<file path="src/rtl/hex_pkg.sv">
// Shared definitions for the hex register readback path: FSM encoding,
// lane geometry and sweep-order helpers.
package hex_pkg;

  localparam int unsigned BYTE_W = 8;
  localparam int unsigned ADDR_W = 4;

  typedef enum logic [1:0] {
    IDLE = 2'd0,
    SEND = 2'd1,
    DONE = 2'd2
  } hex_state_e;

  // Lane where a sweep begins for the given byte count and direction.
  function automatic logic [ADDR_W-1:0] lane_first(input int unsigned bytes,
                                                   input bit msb_first);
    return msb_first ? ADDR_W'(bytes - 1) : '0;
  endfunction

  // Lane whose transfer ends a sweep.
  function automatic logic [ADDR_W-1:0] lane_last(input int unsigned bytes,
                                                  input bit msb_first);
    return msb_first ? '0 : ADDR_W'(bytes - 1);
  endfunction

endpackage

</file>
<file path="src/rtl/hex_byte_select.sv">
// Combinational lane mux: picks one byte out of a packed register image.
// Addresses beyond the last lane read as zero.
module hex_byte_select
  import hex_pkg::*;
#(
  parameter int unsigned BYTES = 8
) (
  input  logic [BYTE_W*BYTES-1:0] lanes_i,
  input  logic [ADDR_W-1:0]       addr_i,
  output logic [BYTE_W-1:0]       byte_o
);

  always_comb begin
    byte_o = '0;
    for (int unsigned k = 0; k < BYTES; k++) begin
      if (addr_i == ADDR_W'(k)) byte_o = lanes_i[BYTE_W*k +: BYTE_W];
    end
  end

endmodule

</file>
<file path="src/rtl/hex_reader.sv">
// Streams a captured snapshot of the hex register image out one byte lane at
// a time over a valid/ready handshake, then pulses done.
module hex_reader
  import hex_pkg::*;
#(
  parameter int unsigned BYTES     = 8,
  parameter bit          MSB_FIRST = 1'b0
) (
  input  logic                    clock,
  input  logic                    reset,
  input  logic                    start,
  input  logic                    abort,
  input  logic [BYTE_W*BYTES-1:0] hex,
  output logic                    readValid,
  input  logic                    readReady,
  output logic [BYTE_W-1:0]       readData,
  output logic [ADDR_W-1:0]       readAddress,
  output logic                    busy,
  output logic                    done
);

  localparam logic [ADDR_W-1:0] FIRST_LANE = lane_first(BYTES, MSB_FIRST);
  localparam logic [ADDR_W-1:0] LAST_LANE  = lane_last(BYTES, MSB_FIRST);
  localparam logic [ADDR_W-1:0] LANE_ONE   = ADDR_W'(1);

  hex_state_e                state_q, state_d;
  logic [ADDR_W-1:0]         index_q, index_d;
  logic [BYTE_W*BYTES-1:0]   snap_q,  snap_d;

  logic xfer;

  assign xfer = (state_q == SEND) && readReady;

  always_comb begin
    state_d = state_q;
    index_d = index_q;
    snap_d  = snap_q;
    unique case (state_q)
      IDLE: begin
        if (start && !abort) begin
          snap_d  = hex;
          index_d = FIRST_LANE;
          state_d = SEND;
        end
      end
      SEND: begin
        // Abort ends the sweep even if a byte transfers on the same edge.
        if (abort) begin
          state_d = IDLE;
        end else if (xfer) begin
          if (index_q == LAST_LANE) begin
            state_d = DONE;
          end else if (MSB_FIRST) begin
            index_d = index_q - LANE_ONE;
          end else begin
            index_d = index_q + LANE_ONE;
          end
        end
      end
      DONE: state_d = IDLE;
      default: state_d = IDLE;
    endcase
  end

  always_ff @(posedge clock or negedge reset) begin
    if (!reset) begin
      state_q <= IDLE;
      index_q <= '0;
      snap_q  <= '0;
    end else begin
      state_q <= state_d;
      index_q <= index_d;
      snap_q  <= snap_d;
    end
  end

  assign readValid   = (state_q == SEND);
  assign done        = (state_q == DONE);
  assign busy        = (state_q != IDLE);
  assign readAddress = index_q;

  hex_byte_select #(
    .BYTES (BYTES)
  ) u_byte_select (
    .lanes_i (snap_q),
    .addr_i  (index_q),
    .byte_o  (readData)
  );

endmodule

</file>
<file path="config.mk">
export PLATFORM = ihp-sg13g2
export DESIGN_NAME = hex_reader
export DESIGN_NICKNAME = d
export VERILOG_FILES = /design/src/rtl/hex_pkg.sv /design/src/rtl/hex_byte_select.sv /design/src/rtl/hex_reader.sv
export SDC_FILE = /design/constraint.sdc
export NUM_CORES = 1
export LEC_CHECK = 0
export ABC_AREA = 1
export ABC_CLOCK_PERIOD_IN_PS = 1300
export BUFFER_PORTS_ARGS = -buffer_cell sg13g2_buf_2
export CELL_PAD_IN_SITES_DETAIL_PLACEMENT = 1
export CELL_PAD_IN_SITES_GLOBAL_PLACEMENT = 1
export CORE_UTILIZATION = 35
export CTS_BUF_LIST = sg13g2_buf_16
export CTS_CLUSTER_SIZE = 8
export DETAILED_ROUTE_END_ITERATION = 8
export PLACE_DENSITY = 0.64
export SYNTH_ARGS = -nofsm -noshare
export SYNTH_HDL_FRONTEND = slang
export SYNTH_SLANG_ARGS = --single-unit
</file>
<file path="constraint.sdc">
create_clock -name clock -period 1.3 [get_ports clock]
set_input_delay 0.065 -clock clock [delete_from_list [all_inputs] [get_ports clock]]
set_output_delay 0.065 -clock clock [all_outputs]
set_load 0.05 [all_outputs]
</file>
# --- After elaboration in Yosys (flattened, before gate mapping) ---
# Cells that the tools add are included.
totals:
  in_bits: 69
  out_inout_bits: 15
  reg_bits: 70
op_classes:
  reduce_logical: 10
  mux: 18
  n_addsub: 1
  eq_ne: 15
ops:
  columns: ["operator", "count"]
  rows:
  - ["$mux 8", 8]
  - ["$eq 4x3->1 const B", 4]
  - ["$mux 4", 4]
  - ["$eq 4x2->1 const B", 2]
  - ["$mux 2", 4]
  - ["$pmux 4 s2", 1]
  - ["$ne 2x2->1 const B", 3]
  - ["$ne 3x2->1 const B", 2]
  - ["$reduce_and 5->1", 1]
  - ["$add 4x1->4 const B", 1]
  - ["$eq 4x1->1 const B", 1]
  - ["$logic_not 4->1", 1]
  - ["$pmux 2 s2", 1]
  - ["$reduce_bool 2->1", 2]
  - ["$reduce_and 3->1", 1]
  - ["$eq 2x1->1 const B", 1]
  - ["$eq 2x2->1 const B", 1]
  - ["$logic_and 1x1->1", 2]
  - ["$logic_not 2->1", 1]
  - ["$ne 2x1->1 const B", 1]
  - ["$reduce_and 2->1", 1]
  - ["$logic_not 1->1", 1]

# --- Longest topological paths before layout ---
# Gate-level depths: netlist of the first run.
depth:
  word_depth: 9
  depth_mapped: 7

# --- Hierarchy ---
# A second synthesis of the first run with hierarchy kept.
hier_totals:
  hier_cells: 317
  area_unflattened_um2: 6288.7
modules_own_cells:
  columns: ["module", "area_per_inst_um2", "instances", "cells_per_inst", "seq_area_each_um2"]
  rows:
  - ["hex_reader", 5009.6, 1, 176, 3429.2]
  - ["hex_byte_select", 1279.2, 1, 141, 0.0]

# --- Least setup slack after synthesis of the first run ---
# OpenSTA, ideal clock, no wires.
synth_path:
  path_type: "flip-flop to output port"
  from: "register index_q[0] (netlist: readAddress[0])"
  to: "output readData[2]"
  t_required_ns: 1.235
  path_slack_ns: 0.179
  arrival_time_ns: 1.056
  path_stages_with_launch: 7
  n_path_buf: 0
  path_cell_list: "dfrbpq_1 > inv_1 > nor2_2 > nand2_2 > o21ai_1 > nor2_1 > nand2_1"
synth_via:
  elab_chain_cells: 9
  word_cells_on_any_way: 16
  classes_between: "7 x eq/ne; 8 x mux; 1 x reduce/logical"
synth_rtl:
  columns: ["element", "line_no", "text"]
  rows:
  - ["start, declared", "hex_reader.sv:27", "logic [ADDR_W-1:0] index_q, index_d;"]
  - ["start signal, assigned", "hex_reader.sv:72", "index_q <= index_d;"]
  - ["$logic_not 4->1", "hex_byte_select.sv:16", "if (addr_i == ADDR_W'(k)) byte_o = lanes_i[BYTE_W*k +: BYTE_W];"]
  - ["$mux 8 (7 in a row)", "hex_byte_select.sv:16", null]
  - ["$mux 8 (*)", "hex_byte_select.sv:16", null]
  - ["end, declared", "hex_reader.sv:16", "output logic [BYTE_W-1:0] readData,"]
# Mark *: on every way between the ends. The rest lies on a longest branch, timed or not.

# --- Final worst setup path of the first run ---
layout_path:
  from: "register index_q[2] (netlist: readAddress[2])"
  to: "output readData[5]"
# The elaborated chain is that of the path after synthesis.

==> results of run 1 <==
-- per-layer routing --
layer,up-vias,GRT usage
Metal4,0,0
Metal1,1524,-
Metal2,1292,0.1799
Metal3,20,0.1128
Metal5,-,0
-- layout make-up --
class                   instances  area share
clock buffers                  17     0.09288
inverters                      42     0.02885
flip-flops and latches         70      0.4139
clock inverters                10    0.006556
repair buffers                142      0.1838
multi-input cells             228      0.2740
-- registers in the layout, summed over array words and instances (netlist names) --
signal	count
readAddress	4
snap_q	64
state_q	2
-- power breakdown --
| part | switching (W) | internal (W) | total (W) |
|---|---|---|---|
| logic | 0.000702 | 0.000584 | 0.00129 |
| clock network | 0.000761 | 0.00191 | 0.00267 |
| registers | 0.000129 | 0.00339 | 0.00352 |
| total | 0.00159 | 0.00588 | 0.00747 |
-- worst max-delay path by stage --
stage                                    start                endpoint  slack [ns]  cells after the start
finish              readAddress[2]$_DFFE_PN0P_             readData[5]        0.06                      8
floorplan           readAddress[0]$_DFFE_PN0P_             readData[2]        0.18                      6
global route        readAddress[1]$_DFFE_PN0P_             readData[6]       -0.03                      9
detailed placement  readAddress[0]$_DFFE_PN0P_             readData[3]        0.13                      8
global placement        state_q[1]$_DFFE_PN0P_  snap_q[39]$_DFFE_PN0P_        0.15                      6
CTS                 readAddress[3]$_DFFE_PN0P_             readData[7]        0.01                      8
-- critical path: cells and delay by family, from the launching register on --
family	cells	cell delay [ns]
buffers and inverters	3	0.28
and+or+nand+nor	4	0.37
DFF	1	0.22
AOI/OAI and AO/OA	1	0.10
-- placed cells by master, fill, tap and decap left out, types with 13 or more instances in the layout --
| cell type | n |
|---|---|
| buf_8 | 13 |
| buf_4 | 16 |
| dfrbpq_1 | 66 |
| nand2_2 | 13 |
| nand3_1 | 30 |
| nand2_1 | 22 |
| a21oi_1 | 34 |
| inv_1 | 50 |
| o21ai_1 | 34 |
| buf_2 | 87 |
| buf_1 | 25 |
| buf_16 | 17 |
| nor2_1 | 49 |
| mux2_1 | 32 |
-- repair_timing --
item,CTS,global route
hold buffers,1,0
hold endpoints to repair,1,0
gates resized for setup,12,31
setup buffers,3,16
setup endpoints to repair,8,8
pin swaps,2,17
-- metrics by stage --
step                      worst slack, ns  power, W    util  hold slack, ns  cell area [um2]
after detailed placement           0.1334  0.004606  0.4192          0.2156             7060
final                             0.05548  0.007469  0.4930         0.02668             8303
after floorplan                    0.1786  0.004171       -          0.1257             6076
after CTS                         0.01157  0.007323  0.4749        0.009052             7998
after global routing             -0.03221  0.007727  0.4930        0.006664             8303
after global placement             0.1475  0.004585  0.4192          0.2098             7060
-- cell families after synthesis --
group / count (synthesis)
simple gates: 128
compound gates: 68
flops: 70
buf+inv: 56
mux: 32
==> summary.md, run 1 <==
| Metric | Value |
|---|---|
| # Taps | 0 |
| Simple-Gate Fraction of Synth Area | 0.1708 |
| # setup viols final | 0 |
| Netlist cell types | 18 |
| Largest net degree at the start of global routing | 17 |
| Register area | roughly 0.0034 mm2 |
| Max layer used | Metal4 |
| Hold-critical path depth | 3 |
| Arrival time at the worst endpoint | 1.18 ns |
| Filler cell count | around 1.1k |
| Synth area leaders | dfrbpq_1 56%, mux2_1 9.6%, nor2_1 6.2%, a21oi_1 5.1%, o21ai_1 5.1% |
| DR vias/cell | about 5.6 |
| R2R Setup Slk | 0.12 ns |
| Endpoints failing hold | 0 |
| Initial core utilization | 0.3608 |
| Failing checks | fanout limit |
| Grt ovf | 0 |
| CP startpoint kind | flop |
| Clock Sinks | 70 |
| Max-cap viol count | 0 |
| Area leader, netlist | dfrbpq_1 |
| Vias in the first global route | between 3k and 4k |
| Most frequent CP cell | buf_4 |
| Die area | around 0.028 mm2 |
| Layout cell share with drive strength beyond 1 | 0.3163 |
| Synth Flop Type | dfrbpq_1 |
| IO Count | 84 |
| Cells after DPL | 462 |
| Crit-path max FO | 5 |
| Final min period | roughly 1.2 ns |
| Buffers on Ports | 83 |
| Slew margin rel. | 0.8758 |
| Share of the synthesized area in the top cell type | 0.5643 |
| Crit path kind | reg -> out |
| Iteration-0 DRC Markers | roughly 130 |
| Ys Warns | 1 |
| Final period util | 0.9573 |
| Clk slew on worst S/H paths | 0.02 ns |
| Post-route ant nets | 0 |
| Fmax | 0.8035 GHz |
| Setup Skew | approximately 0.0024 ns |
| R2R Path Start | readAddress[0]$_DFFE_PN0P_ |
| Largest family of logic cells by synthesized area | simple AND/OR/NAND/NOR gates |
| Max-fanout violation count | 1 |
| WL Metal2 | about 7900 um |
| Mapped Nets | 423 |
| Hold Path End | snap_q[1]$_DFFE_PN0P_ |
| Clock root buffer | buf_16 |
| CTS buffer count | 17 |
| Mux contribution to synthesized area | 0.09555 |
| Power Density | around 900 mW/mm2 |
| Die Y-Extent | between 150 and 200 um |
| Metal4 wire len | roughly 90 um |
| RSZ-0062 raised after global routing | true |
| Clock Latency Late Sink | about 0.21 ns |
| First-pass GRT wire length | 21,590 um |
| DR DRC count | 0 |
| Drt first pass iters | 4 |
| Core Box Area | approximately 0.017 mm2 |
| Worst hold path class | in -> reg |
| Path depth of the worst reg2reg path | 9 |
| Slowest-stage cell, CP | dfrbpq_2 |
| H-tree depth | 4 |
| WL final | around 14,000 um |
| CP Data Required Time | around 1.2 ns |
| Routability congestion estimate | 0.5008 |
| Area growth syn-to-layout | 36.64% |
| Crit path capture type | output port |
| Crit-path cells | inv_4 -> nor2_2 -> nand2_2 -> buf_4 -> o21ai_1 -> nor2_1 -> nand2_1 -> buf_4 |
| Syn avg cell area | between 15 and 20 um2 |
| Multi-input logic area | about 0.0023 mm2 |
| GRT Total Usage | 0.07128 |
| Worst IR Drop VDD | between 0.01 and 0.015 V |
| Max-slew violations | 0 |
| Non-Filler Instances | slightly above 500 |
| XOR/XNOR share of the synthesized area | 0 |
| Maximum clock path buffer count | 2 |
| Die span in x | between 150 and 200 um |
| Seq cells post-synth | 70 |
| Total number of vias | around 2.8k |
| Compound-Gate Fraction of Synth Area | 0.1015 |
| Start point of the worst hold path | hex[1] |
| Ant. Diodes | 0 |
| Outcome | finished with violations |
| Mapped cell area | slightly above 0.006 mm2 |
| Post-synthesis sequential area ratio | 0.5643 |
| Post-synthesis cell count | between 300 and 400 |
| Routed WL per cell | ~28 um |
| Antenna violations before repair | 0 |
| Most frequent cells after synthesis | 70 x dfrbpq_1, 52 x nor2_1, 40 x inv_1 |
| Setup TNS Final | 0 ns |
| Static leakage | 555.2 nW |
| Metal3 wire len | 6389 um |
| Worst-Margin Slew | 0.3115 ns |
| DP HPWL | about 11,000 um |
| # rows | 34 |
| Count leader, synth | dfrbpq_1 |
| Terminus of the critical flop-to-flop path | readAddress[2]$_DFFE_PN0P_ |
| Nets@finish | 570 |
| Slowest stage delay, CP | approximately 0.22 ns |
| TritonCTS clock tree | done |
Power figures use the tool's default switching activity.
==> inputs of run 2 (changes only) <==
--- a/config.mk
+++ b/config.mk
@@ -15,6 +15,7 @@
 export CTS_CLUSTER_SIZE = 8
 export DETAILED_ROUTE_END_ITERATION = 8
 export PLACE_DENSITY = 0.64
+export SLEW_MARGIN = 20
 export SYNTH_ARGS = -nofsm -noshare
 export SYNTH_HDL_FRONTEND = slang
 export SYNTH_SLANG_ARGS = --single-unit
==> constraint.sdc (replaced) <==
create_clock -name clock -period 1.3 [get_ports clock]
set_input_delay 0.13 -clock clock [delete_from_list [all_inputs] [get_ports clock]]
set_output_delay 0.13 -clock clock [all_outputs]
set_load 0.05 [all_outputs]
==> summary.md, run 2 (same netlist as run 1, synthesis figures left out) <==
| Metric | Value |
|---|---|
| Worst IR Drop VDD | 0.009507 V (-7.9%) |
| Total number of vias | 2,900 (+2.3%) |
| # setup viols final | 0 (unchanged) |
| Outcome | finished with violations |
| # Taps | 0 (unchanged) |
| Initial core utilization | 0.3608 (unchanged) |
| Buffers on Ports | 83 (unchanged) |
| # rows | 34 (unchanged) |
| Crit path kind | reg -> out |
| Post-route ant nets | 0 (unchanged) |
| Maximum clock path buffer count | 2 (unchanged) |
| Slew margin rel. | 0.8998 (+0.02401) |
| Static leakage | 545.8 nW (-1.7%) |
| Layout cell share with drive strength beyond 1 | 0.2890 (-0.02729) |
| Top Family by Delay on Critical Path | simple AND/OR/NAND/NOR gates |
| Endpoints failing hold | 0 (unchanged) |
| Die span in x | 166.8 um (unchanged) |
| TritonCTS clock tree | done |
| Grt ovf | 0 (unchanged) |
| Worst-Margin Slew | 0.2513 ns (-0.06021 ns) |
| Clk slew on worst S/H paths | 0.02 ns (about the same) |
| Commonest non-fill, non-tap cell in the layout | buf_2 |
| Max FFs per register | 64 (unchanged) |
| Cells after DPL | 469 (+1.5%) |
| Ant. Diodes | 0 (unchanged) |
| Power Density | 899.5 mW/mm2 (about the same) |
| Slowest stage delay, CP | 0.21 ns (about the same) |
| Fmax | 0.7974 GHz (-0.76%) |
| DP HPWL | 11,410 um (+1.3%) |
| Max-fanout violation count | 1 (unchanged) |
| Routability congestion estimate | 0.5080 (+1.4%) |
| First-pass GRT wire length | 22,400 um (+3.7%) |
| Largest register by flop count | snap_q |
| Antenna violations before repair | 0 (unchanged) |
| Crit-path max FO | 5 (unchanged) |
| WL final | 14,580 um (+1.3%) |
| Clock Sinks | 70 (unchanged) |
| Core Box Area | 0.01684 mm2 (unchanged) |
| Most frequent cells in the layout | 82 x buf_2, 66 x dfrbpq_1, 49 x inv_1, 49 x nor2_1, 46 x buf_1 |
| GRT Total Usage | 0.07358 (+0.002300) |
| Crit path capture type | output port |
| CP Data Required Time | 1.17 ns (-0.07 ns) |
| Area growth syn-to-layout | 37.38% |
| Largest net degree at the start of global routing | 17 (unchanged) |
| DR vias/cell | 5.588 (+0.29%) |
| CTS buffer count | 17 (unchanged) |
| Iteration-0 DRC Markers | 104 (-17%) |
| Final Core Density | 0.4957 (+0.002694) |
| Final min period | 1.254 ns (+0.009592 ns) |
| H-tree depth | 4 (unchanged) |
| Vias in the first global route | 3,200 (+2.7%) |
| Crit-path cells | inv_4 -> nor2_2 -> nand2_2 -> buf_4 -> o21ai_1 -> nor2_1 -> nand2_1 -> buf_8 |
| CP startpoint kind | flop |
| Routed WL per cell | 28.09 um (-0.70%) |
| CP bufs+invs | 3 (unchanged) |
| Worst hold path class | in -> reg |
| Clock Latency Late Sink | 0.22 ns (about the same) |
| Slowest-stage cell, CP | dfrbpq_2 |
| Non-Filler Instances | 519 (+2.0%) |
| Max-slew violations | 0 (unchanged) |
| Setup Skew | 0.009290 ns (+0.006847 ns) |
| DR DRC count | 0 (unchanged) |
| RSZ-0062 raised after global routing | true |
| Final period util | 0.9647 (+0.007378) |
| Drt first pass iters | 5 (+1) |
| Max-cap viol count | 0 (unchanged) |
| IO Count | 84 (unchanged) |
| Die area | 0.02781 mm2 (unchanged) |
| Nets@finish | 580 (+1.8%) |
| Arrival time at the worst endpoint | 1.12 ns (-0.06 ns) |
| Failing checks | fanout limit |
| Clock root buffer | buf_16 |
| Die Y-Extent | 166.8 um (unchanged) |
## run 2: changes by cell type in the layout (fill, tap and decap cells not counted), moves of 3 or more
cell,previous run,this run
buf_1,25,46
buf_2,87,82
buf_4,16,7
buf_8,13,16
## run 2: through the flow
| step | power [W] | setup TNS, ns | hold slack (ns) | setup slack, ns | cell area [um2] |
|---|---|---|---|---|---|
| global placement | 0.004592 | 0 | 0.2744 | 0.1174 | 7036 |
| detailed placement | 0.004612 | 0 | 0.2746 | 0.08008 | 7036 |
| global route | 0.007794 | -0.6409 | 0.02606 | -0.1187 | 8348 |
| CTS | 0.007398 | 0 | 0.03432 | 0.0002092 | 8070 |
| finish | 0.007509 | 0 | 0.09138 | 0.04589 | 8348 |
| floorplan | 0.004171 | 0 | 0.1907 | 0.1136 | 6076 |
## run 2: final timing paths
| path | from | endpoint | slack [ns] | cells after the start |
|---|---|---|---|---|
| min reg2reg | snap_q[4]$_DFFE_PN0P_ | snap_q[4]$_DFFE_PN0P_ | 0.30 | 2 |
| min in group asynchronous | reset | snap_q[44]$_DFFE_PN0P_ | 0.16 | 1 |
| max in group asynchronous | reset | snap_q[38]$_DFFE_PN0P_ | 0.75 | 3 |
| max reg2reg | readAddress[1]$_DFFE_PN0P_ | readAddress[2]$_DFFE_PN0P_ | 0.19 | 9 |
| min | hex[60] | snap_q[60]$_DFFE_PN0P_ | 0.09 | 3 |
| max | readAddress[2]$_DFFE_PN0P_ | readData[3] | 0.05 | 8 |
## run 2: report_power, final
group          total, W  internal [W]  switching [W]
registers       0.00352       0.00339       0.000134
clock network   0.00267       0.00190       0.000766
logic           0.00132      0.000603       0.000715
## run 2: worst min-delay path, delay by kind of cell
family / cells / cell delay [ns]
buffers and inverters: 1 / 0.05
and+or+nand+nor: 1 / 0.03
AOI/OAI and AO/OA: 1 / 0.03
## run 2: cell type report
cell class	instances	area (um2)
repair buffers	152	1573
inverters	42	241.3
fillers	1160	8493
multi-input cells	228	2272
flip-flops and latches	70	3436
clock buffers	17	771.1
clock inverters	10	54.43
## run 2: per-layer routing
| metal | share of wire | routed length (um) | global-route usage |
|---|---|---|---|
| Metal4 | 0.0093 | 136 | 0 |
| Metal5 | 0 | 0 | 0 |
| Metal3 | 0.43 | 6340 | 0.1128 |
| Metal2 | 0.56 | 8100 | 0.1905 |
## run 2: timing repair
action	in CTS	in global routing
setup buffers	10	13
resized for setup	24	27
endpoints found under the setup margin	8	10
hold buffers	0	1
endpoints found under the hold margin	0	1
pin swaps	9	21
==> inputs of run 3 (changes only) <==
--- a/config.mk
+++ b/config.mk
@@ -14,8 +14,9 @@
 export CTS_BUF_LIST = sg13g2_buf_16
 export CTS_CLUSTER_SIZE = 8
 export DETAILED_ROUTE_END_ITERATION = 8
-export PLACE_DENSITY = 0.64
+export PLACE_DENSITY = 0.63
 export SLEW_MARGIN = 20
 export SYNTH_ARGS = -nofsm -noshare
 export SYNTH_HDL_FRONTEND = slang
+export SYNTH_HIERARCHICAL = 1
 export SYNTH_SLANG_ARGS = --single-unit
==> summary.md, run 3 <==
| Metric | Value |
|---|---|
| # rows | 35 (+2.9%) |
| Total number of vias | 2,681 (-7.6%) |
| CP bufs+invs | 3 (unchanged) |
| Placed cell area | 0.007078 mm2 (+0.59%) |
| Critical Path Start | readAddress[1]$_DFFE_PN0P_ |
| Static leakage | 608.4 nW (+11%) |
| R2R Setup Slk | 0.19 ns (about the same) |
| Nets@finish | 536 (-7.6%) |
| Post-synthesis cell count | 317 (-10%) |
| Clock Latency Late Sink | 0.21 ns (about the same) |
| IO Count | 84 (unchanged) |
| Critical path endpoint | readData[3] |
| Post-synthesis sequential area ratio | 0.5453 (-0.01905) |
| Max FFs per register | 64 (unchanged) |
| Crit path kind | reg -> out |
| Fmax | 0.8059 GHz (+1.1%) |
| Largest register by flop count | snap_q |
| Multi-input logic area | 0.002478 mm2 (+9.1%) |
| Syn avg cell area | 19.84 um2 (+16%) |
| Vias in the first global route | 3,061 (-4.3%) |
| Max-fanout violation count | 1 (unchanged) |
| Ys Warns | 4 (+3) |
| Initial core utilization | 0.3562 (-0.004588) |
| Hold-critical path depth | 2 (-1) |
| Endpoints failing hold | 0 (unchanged) |
| Non-Filler Instances | 475 (-8.5%) |
| Area growth syn-to-layout | 32.40% |
| H-tree depth | 4 (unchanged) |
| Core Box Area | 0.01765 mm2 (+4.8%) |
| WL final | 13,710 um (-6.0%) |
| Pint | 0.006335 W (+7.5%) |
| Post-route ant nets | 0 (unchanged) |
| Most frequent cells after synthesis | 70 x dfrbpq_1, 64 x mux2_1, 58 x nand3_1 |
| Crit-path cells | inv_2 -> nor2_2 -> buf_8 -> nand3_1 -> nand2_1 -> nor2_1 -> nand2_2 -> buf_2 |
| CP startpoint kind | flop |
| WHS | 0.07259 ns (-0.01878 ns) |
| Post-route cell area | 0.008326 mm2 (-0.26%) |
| DR DRC count | 0 (unchanged) |
| Die area | 0.02858 mm2 (+2.8%) |
| Routed WL per cell | 28.85 um (+2.7%) |
| Metal2 GRT Util | 0.1690 (-0.02146) |
| Maximum clock path buffer count | 2 (unchanged) |
| Worst hold path class | in -> reg |
| Slowest stage delay, CP | 0.21 ns (about the same) |
| Setup Skew | 0.006217 ns (-0.003073 ns) |
| Seq cells post-synth | 70 (unchanged) |
| Cells after DPL | 431 (-8.1%) |
| Slew margin rel. | 0.9103 (+0.01057) |
| Netlist cell types | 18 (unchanged) |
| Mapped Nets | 386 (-8.7%) |
| Commonest non-fill, non-tap cell in the layout | buf_2 |
| Most used routing layer | Metal2 |
| Share of the synthesized area in the top cell type | 0.5453 (-0.01905) |
| Die Y-Extent | 169.0 um (+1.4%) |
| Final period util | 0.9545 (-0.01018) |
| Terminus of the critical flop-to-flop path | readAddress[0]$_DFFE_PN0P_ |
| Clock Power Share | 0.321 (-0.035) |
| # setup viols final | 0 (unchanged) |
| Clk slew on worst S/H paths | 0.02 ns (about the same) |
| Post-CTS Hold Fix Bufs | 0 (unchanged) |
| Final Core Density | 0.4716 (-0.02406) |
| Die span in x | 169.0 um (+1.4%) |
| First-pass GRT wire length | 20,790 um (-7.2%) |
| Antenna violations before repair | 0 (unchanged) |
| Drt first pass iters | 4 (-1) |
| Total power | 0.008316 W (+11%) |
| Flop pwr share | 0.443 (-0.026) |
| Layout cell share with drive strength beyond 1 | 0.3116 (+0.02256) |
| GRT Total Usage | 0.06698 (-0.006599) |
| Switch Pwr | 0.001980 W (+23%) |
| DR vias/cell | 5.644 (+1.0%) |
| Top Family by Delay on Critical Path | simple AND/OR/NAND/NOR gates |
| Clock root buffer | buf_16 |
| Worst IR Drop VDD | 0.01069 V (+12%) |
| Clock Sinks | 70 (unchanged) |
| CTS buffer count | 17 (unchanged) |
| Power Density | 998.8 mW/mm2 (+11%) |
| Routability congestion estimate | 0.4955 (-2.5%) |
| Crit-path max FO | 7 (+2) |
| Comb pwr share | 0.237 (+0.062) |
| GR Metal4 Demand/Resource | 0 (unchanged) |
| Worst-Margin Slew | 0.2248 ns (-0.02650 ns) |
| Most frequent cells in the layout | 86 x buf_2, 66 x dfrbpq_1, 64 x mux2_1 |
| Number of cells on the critical path | 8 (unchanged) |
| Final min period | 1.241 ns (-0.01324 ns) |
| Count leader, synth | dfrbpq_1 |
| Area leader, netlist | dfrbpq_1 |
| Iteration-0 DRC Markers | 125 (+20%) |
| Slowest-stage cell, CP | dfrbpq_2 |
| R2R Path Start | readAddress[0]$_DFFE_PN0P_ |
| Mapped cell area | 0.006289 mm2 (+3.5%) |
| Ant. Diodes | 0 (unchanged) |
| Filler cell count | 1,174 (+1.2%) |
| Crit path capture type | output port |
| Arrival time at the worst endpoint | 1.11 ns (about the same) |
| Failing checks | fanout limit |
| CP Data Required Time | 1.17 ns (about the same) |
| Buffers on Ports | 83 (unchanged) |
| Max-slew violations | 0 (unchanged) |
| # Taps | 0 (unchanged) |
| Outcome | finished with violations |
| Switching share of total power | 0.2381 (+0.02308) |
| Synth area leaders | dfrbpq_1 55%, mux2_1 18%, nand3_1 8.4%, nand2_1 6.6%, buf_8 4.1% |
| Grt ovf | 0 (unchanged) |
| Register area | 0.003436 mm2 (unchanged) |
| Max-cap viol count | 0 (unchanged) |
| Metal3 track demand over resource | 0.1059 (-0.006930) |
| Path depth of the worst reg2reg path | 7 (-2) |
| Synth Flop Type | dfrbpq_1 |
| Largest net degree at the start of global routing | 17 (unchanged) |
| TritonCTS clock tree | done |
| DP HPWL | 10,860 um (-4.8%) |
[run 3: worst reg2reg max path, delay by kind of cell, from the launching register on]
kind / cells / stage delay, ns
buf+inv: 1 / 0.13
simple gates: 5 / 0.56
flops: 1 / 0.21
compound gates: 1 / 0.08
[run 3: how the worst min path moves through the flow]
| stage | startpoint | end | slack (ns) |
|---|---|---|---|
| finish | abort | state_q[1]$_DFFE_PN0P_ | 0.07 |
| global route | abort | state_q[1]$_DFFE_PN0P_ | 0.07 |
| CTS | abort | state_q[1]$_DFFE_PN0P_ | 0.06 |
| detailed placement | abort | state_q[1]$_DFFE_PN0P_ | 0.29 |
| global placement | abort | state_q[1]$_DFFE_PN0P_ | 0.28 |
| floorplan | abort | state_q[1]$_DFFE_PN0P_ | 0.19 |
[run 3: power by group through the flow]
stage	registers [W]	clock network, W	logic (W)
5_1_grt	0.00373	0.00280	0.00213
4_1_cts	0.00369	0.00270	0.00168
2_1_floorplan	0.00366	0	0.00112
6_report	0.00368	0.00267	0.00197
3_5_place_dp	0.00370	0	0.00157
3_3_place_gp	0.00370	0	0.00155
[run 3: stage by stage]
step,setup WS (ns),TNS [ns]
2_1_floorplan,0.1207,0
3_3_place_gp,0.07432,0
3_5_place_dp,0.08578,0
4_1_cts,-0.01086,-0.01491
5_1_grt,-0.02835,-0.03674
6_report,0.05913,0
[run 3: area by class of cell]
| type | count | area share |
|---|---|---|
| clock buffer | 17 | 0.09261 |
| inverter | 11 | 0.008063 |
| clock inverter | 10 | 0.006537 |
| multi-input combinational | 220 | 0.2977 |
| sequential | 70 | 0.4127 |
| timing repair buffer | 147 | 0.1824 |
[run 3: repair_timing]
item	CTS	global route
gates cloned	0	0
gates resized for setup	18	27
pin swaps	4	3
setup buffers	6	11
endpoints found under the setup margin	8	12
[run 3: logic make-up after synthesis]
| group | after synthesis | share of synthesized area |
|---|---|---|
| and+or+nand+nor | 152 | 0.2008 |
| DFF | 70 | 0.5453 |
| muxes | 64 | 0.1847 |
| buffers and inverters | 27 | 0.06347 |
| AOI/OAI and AO/OA | 4 | 0.005770 |
[run 3: routing by layer]
metal | routed length (um) | share of wire | vias up
Metal3 | 5959 | 0.43 | 24
Metal5 | 19 | 0.0014 | -
Metal1 | - | - | 1449
Metal4 | 63 | 0.0046 | 2
Metal2 | 7663 | 0.56 | 1206
